--- src/rtl/alu_operand_sequencer_pkg.sv ---
// Shared definitions for the ALU operand sequencer.
// Holds the FSM state encodings and the default operand width.
package alu_operand_sequencer_pkg;

    localparam int BITS_WIDTH_DEFAULT = 4;

    typedef enum logic [1:0] {
        LOAD_A = 2'd0,
        LOAD_B = 2'd1,
        EXEC   = 2'd2,
        SHOW   = 2'd3
    } seq_state_t;

endpackage

--- src/rtl/step_edge_sync.sv ---
// Push-button synchronizer and rising-edge detector.
// Ports: clk, rst (async active-high), in (raw level),
//        pulse (one clk cycle per synchronized rising edge).
module step_edge_sync (
    input  logic clk,
    input  logic rst,
    input  logic in,
    output logic pulse
);

    logic r_s1;
    logic r_s2;
    logic r_s3;

    always_ff @(posedge clk or posedge rst) begin
        if (rst) begin
            r_s1 <= 1'b0;
            r_s2 <= 1'b0;
            r_s3 <= 1'b0;
        end else begin
            r_s1 <= in;
            r_s2 <= r_s1;
            r_s3 <= r_s2;
        end
    end

    // r_s3 remembers the previous synchronized level, so a held
    // button yields exactly one pulse.
    assign pulse = r_s2 & ~r_s3;

endmodule

--- src/rtl/alu_operand_sequencer.sv ---
// Steps operand A, operand B, one-cycle capture and display of an
// external subtracter result, advanced by a push button.
// Ports: clk, rst (async active-high), step (raw button), din (switches),
//        alu_s/alu_c/alu_ovf (subtracter), op_a/op_b (to subtracter),
//        res, flag_c, flag_ovf, flag_zero, res_valid, state (LEDs).
module alu_operand_sequencer
    import alu_operand_sequencer_pkg::*;
#(
    parameter int bits_width = BITS_WIDTH_DEFAULT
) (
    input  logic                  clk,
    input  logic                  rst,
    input  logic                  step,
    input  logic [bits_width-1:0] din,
    input  logic [bits_width-1:0] alu_s,
    input  logic                  alu_c,
    input  logic                  alu_ovf,
    output logic [bits_width-1:0] op_a,
    output logic [bits_width-1:0] op_b,
    output logic [bits_width-1:0] res,
    output logic                  flag_c,
    output logic                  flag_ovf,
    output logic                  flag_zero,
    output logic                  res_valid,
    output logic [1:0]            state
);

    seq_state_t r_state;
    seq_state_t w_state_nxt;

    logic                  w_pulse;
    logic                  w_load_a;
    logic                  w_load_b;
    logic                  w_capture;
    logic                  w_clear;

    logic [bits_width-1:0] r_op_a;
    logic [bits_width-1:0] r_op_b;
    logic [bits_width-1:0] r_res;
    logic                  r_flag_c;
    logic                  r_flag_ovf;
    logic                  r_flag_zero;
    logic                  r_res_valid;

    step_edge_sync u_sync (
        .clk   (clk),
        .rst   (rst),
        .in    (step),
        .pulse (w_pulse)
    );

    always_ff @(posedge clk or posedge rst) begin
        if (rst) begin
            r_state <= LOAD_A;
        end else begin
            r_state <= w_state_nxt;
        end
    end

    // EXEC advances without looking at the pulse, so a press
    // landing there is dropped rather than queued.
    always_comb begin
        w_state_nxt = r_state;
        w_load_a    = 1'b0;
        w_load_b    = 1'b0;
        w_capture   = 1'b0;
        w_clear     = 1'b0;
        unique case (r_state)
            LOAD_A: begin
                if (w_pulse) begin
                    w_load_a    = 1'b1;
                    w_state_nxt = LOAD_B;
                end
            end
            LOAD_B: begin
                if (w_pulse) begin
                    w_load_b    = 1'b1;
                    w_state_nxt = EXEC;
                end
            end
            EXEC: begin
                w_capture   = 1'b1;
                w_state_nxt = SHOW;
            end
            SHOW: begin
                if (w_pulse) begin
                    w_clear     = 1'b1;
                    w_state_nxt = LOAD_A;
                end
            end
            default: w_state_nxt = LOAD_A;
        endcase
    end

    always_ff @(posedge clk or posedge rst) begin
        if (rst) begin
            r_op_a      <= '0;
            r_op_b      <= '0;
            r_res       <= '0;
            r_flag_c    <= 1'b0;
            r_flag_ovf  <= 1'b0;
            r_flag_zero <= 1'b0;
            r_res_valid <= 1'b0;
        end else begin
            if (w_load_a) begin
                r_op_a <= din;
            end
            if (w_load_b) begin
                r_op_b <= din;
            end
            if (w_capture) begin
                r_res       <= alu_s;
                r_flag_c    <= alu_c;
                r_flag_ovf  <= alu_ovf;
                r_flag_zero <= (alu_s == '0);
                r_res_valid <= 1'b1;
            end else if (w_clear) begin
                r_res_valid <= 1'b0;
            end
        end
    end

    assign op_a      = r_op_a;
    assign op_b      = r_op_b;
    assign res       = r_res;
    assign flag_c    = r_flag_c;
    assign flag_ovf  = r_flag_ovf;
    assign flag_zero = r_flag_zero;
    assign res_valid = r_res_valid;
    assign state     = r_state;

endmodule

--- config.mk ---
export PLATFORM = ihp-sg13g2
export DESIGN_NAME = alu_operand_sequencer
export DESIGN_NICKNAME = d
export VERILOG_FILES = /design/src/rtl/alu_operand_sequencer_pkg.sv /design/src/rtl/step_edge_sync.sv /design/src/rtl/alu_operand_sequencer.sv
export SDC_FILE = /design/constraint.sdc
export NUM_CORES = 1
export LEC_CHECK = 0
export BUFFER_PORTS_ARGS = -buffer_cell sg13g2_buf_2
export CORE_AREA = 18 18 81 84
export CTS_BUF_LIST = sg13g2_buf_4 sg13g2_buf_8 sg13g2_buf_16
export DETAILED_ROUTE_END_ITERATION = 8
export DIE_AREA = 0 0 99 102
export GPL_ROUTABILITY_DRIVEN = 0
export PLACE_DENSITY = 0.71
export RECOVER_POWER = 100
export SYNTH_ARGS = -nofsm -noshare
export SYNTH_HDL_FRONTEND = slang
export SYNTH_SLANG_ARGS = --single-unit
--- constraint.sdc ---
create_clock -name clk -period 1.1 [get_ports clk]
set_input_delay 0 -clock clk [delete_from_list [all_inputs] [get_ports clk]]
set_output_delay 0 -clock clk [all_outputs]
set_load 0.02 [all_outputs]
==> flow_summary_export.csv, run 1 <==
group,metric,value,unit
critical_path,cp_data_arrival_time,1.03,ns
run,cap_violations,0,
worst_hold_path,hold_path.class,"primary input to flop",
layout,drive_gt1_frac,0.186,
global_route,grt_pass1_wl,3740,um
clock_network,cts_buffer_depth,2,
power_and_ir_drop,power_switching,608,uW
run_status,outcome,"finished clean",
layout,layout.nets,109,
global_route,first_global_vias,538,
timing,hold_slack,0.0102,ns
timing,slew_headroom,0.902,
critical_path,end_kind,"flop",
route,drt-initial-drc-count,21,
global_route,grt-ovfl-total,0,
synthesis,syn_area_per_cell,28.8,um^2
power_and_ir_drop,p_sw_frac,0.239,
critical_path,r2r_cells,3,
critical_path,path_cells,"nand3b_1 -> nor2_1 -> mux2_1",
synthesis,synth_area_leaders,"dfrbpq_1 (71%), mux2_1 (19%), nor2b_1 (1.3%)",
clock_network,cts_inserted_buffers,5,
synthesis,yosysTopAreaCell,"dfrbpq_1",
clock_network,cts_setup_buffers,0,
route,drc,0,
route,ant_nets,0,
clock_network,clk_pin_slew,0.04,ns
die,tap_cells,0,
global_route,antenna_found_initial,0,
timing,tns,0,ns
power_and_ir_drop,combPwrFrac,0.253,
critical_path,rr_endpoint,"op_b[3]",
critical_path,r2r-start,"state[0]",
clock_network,cts.sinks,21,
power_and_ir_drop,p_seq_frac,0.614,
route,vias,503,
route,first_pass_iters,4,
critical_path,cp.required,1.17,ns
die,dieArea,0.0101,mm^2
critical_path,worst-setup-path-type,"flop to flop",
power_and_ir_drop,ir_drop,8.03,mV
timing,finalCritPeriodShare,0.868,
clock_network,clkLatencyLatePin,0.19,ns
placed_design,io_buffers,30,
route,wl_per_cell,26.2,um
timing,max_freq,1050,MHz
timing,fin_crit,0.955,ns
critical_path,path_delay_family,"simple AND/OR/NAND/NOR gates",
clock_network,post_cts_resize_count,0,
power_and_ir_drop,pwr-share-clk,0.133,
route,vias_per_cell,5.19,
clock_network,hold_buffers,1,
worst_hold_path,hold_end,"res[2]",
worst_hold_path,hold_start,"alu_s[2]",
synthesis,synth_nets,63,
timing,rsz0062_at_grt,"no",
critical_path,cp_max_fo,5,
layout,diodes,0,
die,start_util,0.360,
placed_design,hpwl,2040,um
clock_network,htreeDepth,2,
die,num_rows,17,
synthesis,synth_cell_type_count,15,
synthesis,syn-instance-count,50,
layout,final_util,0.471,
layout,syn2layout_area_growth,31.1,%
timing,drv_fanout,0,
synthesis,synth_area,0.00144,mm^2
die,die_h,102,um
clock_network,cts_tree,"built",
critical_path,worst-path-buf-inv,0,
critical_path,cpPeakStageDelay,0.24,ns
critical_path,r2r_slack,0.14,ns
clock_network,root_buffer,"buf_4",
critical_path,worst_path_max_delay_cell,"nor2_1",
timing,tightest_slew,0.246,ns
die,die_w,99,um
timing,fin_skew,0.00255,ns
synthesis,yosysSeqAreaShare,0.713,
synthesis,ys_warn_count,1,
die,core_area,0.00401,mm^2
critical_path,cp-start-kind,"flop",
route,drt_wl_total,2540,um
global_route,grt_max_degree,9,
layout,nFillCells,239,
timing,finalHoldViolCount,0,
timing,slew_viol_final,0,
worst_hold_path,whs_path_depth,2,
timing,setup_viol_count_final,0,
power_and_ir_drop,p_per_area,1350,mW/mm^2
layout,layout_common_cells,"dfrbpq_1 (21), buf_1 (21), mux2_1 (15), buf_2 (12), dlygate4sd3_1 (7)",
synthesis,synth.top_cell.area_share,0.713,
power_and_ir_drop,intPower,1.94,mW
synthesis,ys_ff_latch,21,
die,num_io_pins,31,
global_route,groute.usage.overall,0.0367,
power_and_ir_drop,leakage,143,nW
power_and_ir_drop,power,2.54,mW
[through the flow]
step	setup WS, ns	instance area (um^2)	cells
6_report	0.145	1890	97
5_1_grt	0.0728	1890	97
4_1_cts	0.193	1830	91
3_5_place_dp	0.193	1730	82
3_3_place_gp	0.245	1730	82
2_1_floorplan	0.277	1440	50
[layout make-up]
| cell class | instances | area [um^2] | share of cell area |
|---|---|---|---|
| flip-flops and latches | 21 | 1030 | 0.544 |
| multi-input cells | 27 | 392 | 0.207 |
| repair buffers | 40 | 376 | 0.199 |
| clock buffers | 5 | 72.6 | 0.0384 |
| clock inverters | 3 | 16.3 | 0.00864 |
| inverters | 1 | 5.44 | 0.00288 |
[kinds of logic after synthesis]
kind of cell / synth area share
multiplexers: 0.189
flip-flops: 0.713
buffers and inverters: 0.0101
AND/OR/NAND/NOR: 0.0629
XOR/XNOR: 0.0101
AO/OA/AOI/OAI: 0.0151
[worst register-to-register path: cells and delay by family, from the launching register on]
| kind | cells | stage delay, ns |
|---|---|---|
| DFF | 1 | 0.23 |
| muxes | 1 | 0.21 |
| and+or+nand+nor | 2 | 0.39 |
[power groups by stage]
stage	Combinational (mW)	Clock, mW	Sequential, mW
6_report	0.645	0.338	1.56
5_1_grt	0.700	0.380	1.59
4_1_cts	0.715	0.348	1.57
3_5_place_dp	0.716	0	1.58
3_3_place_gp	0.700	0	1.57
2_1_floorplan	0.240	0	1.74
[worst max path at each step]
stage,start,endpoint,slack [ns],depth (start not counted)
final,state[0],op_b[3],0.14,3
after global routing,state[0],op_b[3],0.07,3
after CTS,state[1],flag_ovf,0.19,3
after detailed placement,state[1],flag_ovf,0.19,3
after global placement,state[1],flag_zero,0.24,3
after floorplan,state[0],op_b[0],0.28,3
[Yosys cell counts, drive strengths merged]
| cell | number |
|---|---|
| mux2 | 15 |
| nor2 | 2 |
| buf | 1 |
| nor2b | 3 |
| a21oi | 1 |
| dfrbpq | 21 |
| xnor2 | 1 |
| a21o | 1 |
| nor4 | 1 |
| nand3b | 1 |
| inv | 1 |
| nand2 | 2 |
[registers in the layout (all words and copies together) (netlist names), 2 cells and up]
name   count
op_b       4
state      2
op_a       4
res        4
[layer usage]
layer | routed length [um] | vias to the layer above | GRT usage
Metal2 | 1290 | 220 | 0.0823
Metal4 | 0 | 0 | 0
Metal3 | 1250 | 0 | 0.0658
Metal1 | - | 283 | -
Metal5 | 0 | - | 0
(Power assumes the default switching activity.)
==> run 2, diff against run 1 <==
--- a/config.mk
+++ b/config.mk
@@ -13,6 +13,7 @@
 export GPL_ROUTABILITY_DRIVEN = 0
 export PLACE_DENSITY = 0.71
 export RECOVER_POWER = 100
+export SETUP_SLACK_MARGIN = 0.3
 export SYNTH_ARGS = -nofsm -noshare
 export SYNTH_HDL_FRONTEND = slang
 export SYNTH_SLANG_ARGS = --single-unit
==> run 2 against run 1 <==
Against the previous run:
- combinational power rose by 1%
- sequential share of layout area rose by 0.62 points
- largest cell class unchanged
- worst setup slack improved by 0.070 ns
- non-clock buffer count rose by 1
- clock-buffer cell count did not move
- first-iteration DRC count rose by 24%
- clock skew rose by 0.0033 ns
- largest power group unchanged
- cell area fell by 0.96%
- utilization fell by 0.45 points
- power rose by 0.75%
- flip-flop and latch count did not move
- clock power rose by 2%
- highest routed layer is now Metal4
==> flow_summary_export.csv, run 2 (same netlist as run 1, synthesis figures left out) <==
group,metric,value,unit
run_status,outcome,"finished clean",
layout,drive_gt1_frac,0.194,
route,wl_metal3,1270,um
timing,tightest_slew,0.237,ns
global_route,grt_pass1_wl,3930,um
critical_path,end_kind,"flop",
run,cap_violations,0,
power_and_ir_drop,leakage,144,nW
route,first_pass_iters,2,
clock_network,cts_inserted_buffers,5,
global_route,first_global_vias,567,
layout,layout.cells.non_filler,98,
critical_path,r2r_cells,3,
critical_path,worst-setup-path-type,"flop to flop",
timing,finalCritPeriodShare,0.805,
route,top_layer_used,"Metal4",
clock_network,htreeDepth,2,
placed_design,placed_area,0.00173,mm^2
placed_design,placed_cells,82,
timing,max_freq,1130,MHz
route,ant_nets,0,
timing,fin_skew,0.00590,ns
layout,diodes,0,
critical_path,worst-path-buf-inv,0,
layout,layout_common_cells,"buf_1 (25), dfrbpq_1 (20), mux2_1 (15), buf_2 (12), buf_4 (5)",
power_and_ir_drop,p_sw_frac,0.243,
die,die_h,102,um
critical_path,cp_max_fo,4,
die,dieArea,0.0101,mm^2
placed_design,io_buffers,30,
power_and_ir_drop,p_seq_frac,0.610,
route,drt-initial-drc-count,26,
timing,hold_slack,0.00866,ns
layout,final_common_cell,"buf_1",
timing,setup_viol_count_final,0,
power_and_ir_drop,intPower,1.94,mW
power_and_ir_drop,ir_drop,4.72,mV
clock_network,cts.sinks,21,
power_and_ir_drop,combPwrFrac,0.255,
route,drt-metal2-wl,1280,um
critical_path,worst_path_max_delay_cell,"nor2_1",
clock_network,root_buffer,"buf_4",
die,tap_cells,0,
clock_network,clk_pin_slew,0.05,ns
clock_network,cts_buffer_depth,2,
worst_hold_path,hold_path.class,"primary input to flop",
route,drt_wl_total,2590,um
critical_path,path_cells,"nand3b_1 -> nor2_1 -> mux2_1",
power_and_ir_drop,pwr-share-clk,0.135,
global_route,grt_max_degree,9,
power_and_ir_drop,power_switching,622,uW
die,start_util,0.360,
timing,drv_fanout,0,
critical_path,path_depth,3,
route,drc,0,
critical_path,cp.required,1.17,ns
die,die_w,99,um
critical_path,cpPeakStageDelay,0.23,ns
layout,layout.nets,110,
timing,fin_crit,0.885,ns
route,wl_metal4,32,um
worst_hold_path,whs_path_depth,2,
global_route,grt-ovfl-total,0,
critical_path,cp-start-kind,"flop",
critical_path,path_delay_family,"simple AND/OR/NAND/NOR gates",
global_route,antenna_found_initial,0,
route,vias_per_cell,5.26,
critical_path,cp_data_arrival_time,0.95,ns
clock_network,clkLatencyLatePin,0.19,ns
die,core_area,0.00401,mm^2
timing,slew_viol_final,0,
power_and_ir_drop,p_per_area,1370,mW/mm^2
die,num_io_pins,31,
route,wl_per_cell,26.4,um
placed_design,hpwl,2030,um
timing,finalHoldViolCount,0,
timing,slew_headroom,0.905,
layout,syn2layout_area_growth,29.8,%
global_route,groute.usage.overall,0.0384,
route,vias,515,
power_and_ir_drop,power,2.56,mW
die,num_rows,17,
layout,final_area,0.00187,mm^2
timing,tns,0,ns
clock_network,cts_tree,"built",
timing,rsz0062_at_grt,"yes",
run 2: cell types whose count changed in the layout (fill, tap and decap cells not counted):
| cell | before | now |
|---|---|---|
| buf_1 | 21 | 25 |
| dlygate4sd3_1 | 7 | 4 |
| dfrbpq_1 | 21 | 20 |
| dfrbpq_2 | 0 | 1 |
run 2: worst paths after layout:
check	startpoint	end	slack (ns)
worst min register to register	u_sync.r_s1	u_sync.r_s2	0.19
worst max register to register	state[0]	op_b[3]	0.21
worst max-delay path	state[0]	op_b[3]	0.21
min in group asynchronous	rst	op_a[0]	0.16
worst min-delay path	din[1]	op_b[1]	0.009
max in group asynchronous	rst	op_b[2]	0.65
run 2: timing repair:
| action | 4_1_cts | 5_1_grt |
|---|---|---|
| gates resized for setup | 1 | 2 |
| pin swaps | 2 | 2 |
| endpoints found under the hold margin | 3 | 1 |
| setup buffers | 1 | 3 |
| endpoints found under the setup margin | 11 | 11 |
| hold buffers | 3 | 1 |
run 2: stage by stage:
| stage | setup WS, ns | util |
|---|---|---|
| global route | 0.124 | 0.467 |
| floorplan | 0.320 | - |
| finish | 0.215 | 0.467 |
| detailed placement | 0.247 | 0.432 |
| CTS | 0.301 | 0.469 |
| global placement | 0.282 | 0.432 |
run 2: power groups by stage:
stage / sequential, mW / clock [mW] / combinational (mW)
3_5_place_dp: 1.59 / 0 / 0.714
2_1_floorplan: 1.74 / 0 / 0.240
6_report: 1.56 / 0.346 / 0.653
4_1_cts: 1.58 / 0.357 / 0.720
3_3_place_gp: 1.58 / 0 / 0.702
5_1_grt: 1.60 / 0.381 / 0.709
run 2: per-layer routing:
metal / up-vias / global-route usage
Metal5: - / 0
Metal2: 223 / 0.0889
Metal1: 288 / -
Metal4: 0 / 0
Metal3: 4 / 0.0665
run 2: final cells by class:
cell class | instances | area (um^2)
fill | 241 | 2140
sequential | 21 | 1030
multi-input combinational | 27 | 392
timing repair buffer | 41 | 356
clock buffer | 5 | 72.6
clock inverter | 3 | 16.3
inverter | 1 | 5.44
==> run 3, diff against run 2 <==
--- a/config.mk
+++ b/config.mk
@@ -11,7 +11,7 @@
 export DETAILED_ROUTE_END_ITERATION = 8
 export DIE_AREA = 0 0 99 102
 export GPL_ROUTABILITY_DRIVEN = 0
-export PLACE_DENSITY = 0.71
+export PLACE_DENSITY = 0.74
 export RECOVER_POWER = 100
 export SETUP_SLACK_MARGIN = 0.3
 export SYNTH_ARGS = -nofsm -noshare
==> constraint.sdc (replaced) <==
create_clock -name clk -period 0.8 [get_ports clk]
set_input_delay 0 -clock clk [delete_from_list [all_inputs] [get_ports clk]]
set_output_delay 0 -clock clk [all_outputs]
set_load 0.02 [all_outputs]
==> run 3 against run 2 <==
Against the previous run:
- clock power increased by 33%
- routed wire length increased by 9.0%
- worst setup slack got worse by 0.17 ns
- largest cell class unchanged
- cell count increased by 10%
==> flow_summary_export.csv, run 3 (same netlist as run 1, synthesis figures left out) <==
group,metric,value,unit
route,drt-initial-drc-count,21,
die,tap_cells,0,
timing,finalWorstSetupSlack,0.0455,ns
timing,finalCritPeriodShare,0.943,
route,vias_per_cell,4.98,
clock_network,cts.sinks,21,
die,core_area,0.00401,mm^2
power_and_ir_drop,ir_drop,16.6,mV
layout,layout.cells.non_filler,108,
timing,slew_viol_final,0,
critical_path,cp_max_fo,4,
layout,final_area,0.00224,mm^2
clock_network,clk_pin_slew,0.04,ns
die,dieArea,0.0101,mm^2
critical_path,worst_path_max_delay_cell,"dfrbpq_2",
timing,setup_viol_count_final,0,
clock_network,htreeDepth,2,
layout,final_common_cell,"dfrbpq_1",
global_route,grt_pass1_wl,4180,um
die,start_util,0.360,
placed_design,placed_cells,84,
layout,drive_gt1_frac,0.417,
power_and_ir_drop,leakage,133,nW
die,die_h,102,um
route,ant_nets,0,
timing,max_freq,1330,MHz
critical_path,r2r-start,"u_sync.r_s3",
layout,nFillCells,213,
timing,slew_headroom,0.915,
route,drc,0,
run_status,outcome,"finished clean",
layout,diodes,0,
layout,layout_common_cells,"dfrbpq_1 (18), buf_1 (17), buf_8 (17), mux2_1 (15), buf_2 (14)",
clock_network,cts_buffer_depth,2,
timing,fin_skew,0.00323,ns
layout,layout.nets,120,
critical_path,startpoint,"u_sync.r_s3",
worst_hold_path,hold_start,"alu_ovf",
timing,drv_fanout,0,
timing,fin_crit,0.754,ns
timing,tightest_slew,0.214,ns
global_route,grt_max_degree,9,
die,num_io_pins,31,
critical_path,worst-setup-path-type,"flop to flop",
placed_design,hpwl,1990,um
global_route,groute.usage.overall,0.0407,
layout,syn2layout_area_growth,55.2,%
clock_network,cts_inserted_buffers,5,
critical_path,path_cells,"nand3b_1 -> nor2_2 -> mux2_1",
clock_network,cts_tree,"built",
critical_path,cp.required,0.87,ns
die,die_w,99,um
route,first_pass_iters,2,
critical_path,end_kind,"flop",
timing,finalHoldViolCount,0,
placed_design,io_buffers,30,
clock_network,root_buffer,"buf_4",
route,vias,538,
placed_design,dp_slack,0.0281,ns
critical_path,cp-start-kind,"flop",
run,cap_violations,0,
global_route,grt-ovfl-total,0,
worst_hold_path,hold_path.class,"primary input to flop",
clock_network,clkLatencyLatePin,0.19,ns
global_route,first_global_vias,612,
global_route,antenna_found_initial,0,
critical_path,cpPeakStageDelay,0.19,ns
critical_path,cp_data_arrival_time,0.82,ns
timing,tns,0,ns
placed_design,placed_area,0.00177,mm^2
route,wl_per_cell,26.1,um
timing,rsz0062_at_grt,"yes",
route,drt_wl_total,2820,um
power_and_ir_drop,power,4.27,mW
power_and_ir_drop,p_per_area,1910,mW/mm^2
die,num_rows,17,
run 3: final timing paths:
check	end	slack (ns)	cells after the start
min	flag_ovf	0.007	2
max reg2reg	op_b[0]	0.05	3
min in group asynchronous	res[0]	0.14	2
min reg2reg	u_sync.r_s2	0.20	0
max in group asynchronous	res_valid	0.38	3
max	op_b[0]	0.05	3
run 3: where the power goes:
group / internal (mW) / switching [mW]
Combinational: 1.05 / 0.532
Sequential: 2.01 / 0.217
Clock: 0.241 / 0.220
run 3: layout make-up:
type                       instances  area (um^2)  area share
clock inverter                     3         16.3     0.00729
inverter                           1         5.44     0.00243
sequential                        21         1030       0.462
multi-input combinational         27          410       0.183
clock buffer                       5         72.6      0.0324
timing repair buffer              51          700       0.313
run 3: per-layer routing:
metal   GRT usage  vias up  routed length [um]
Metal3     0.0661        4                1240
Metal2     0.0997      226                1570
Metal1          -      308                   -
Metal4          0        0                  14
Metal5          0        -                   0
run 3: metrics by stage:
step                 util  hold WS [ns]
floorplan               -        0.0322
global placement    0.441        0.0912
detailed placement  0.441        0.0918
CTS                 0.503      0.000493
global route        0.558       0.00131
finish              0.558       0.00669
run 3: repair_timing:
action	in CTS	in global routing
hold buffers	2	1
resized for setup	9	30
setup buffers	11	2
gates cloned	0	0
endpoints found under the hold margin	2	1
pin swaps	3	1
endpoints found under the setup margin	19	36
run 3: critical path: cells and delay by family, from the launching register on:
| kind | cells | cell delay [ns] |
|---|---|---|
| and+or+nand+nor | 2 | 0.27 |
| DFF | 1 | 0.19 |
| muxes | 1 | 0.18 |
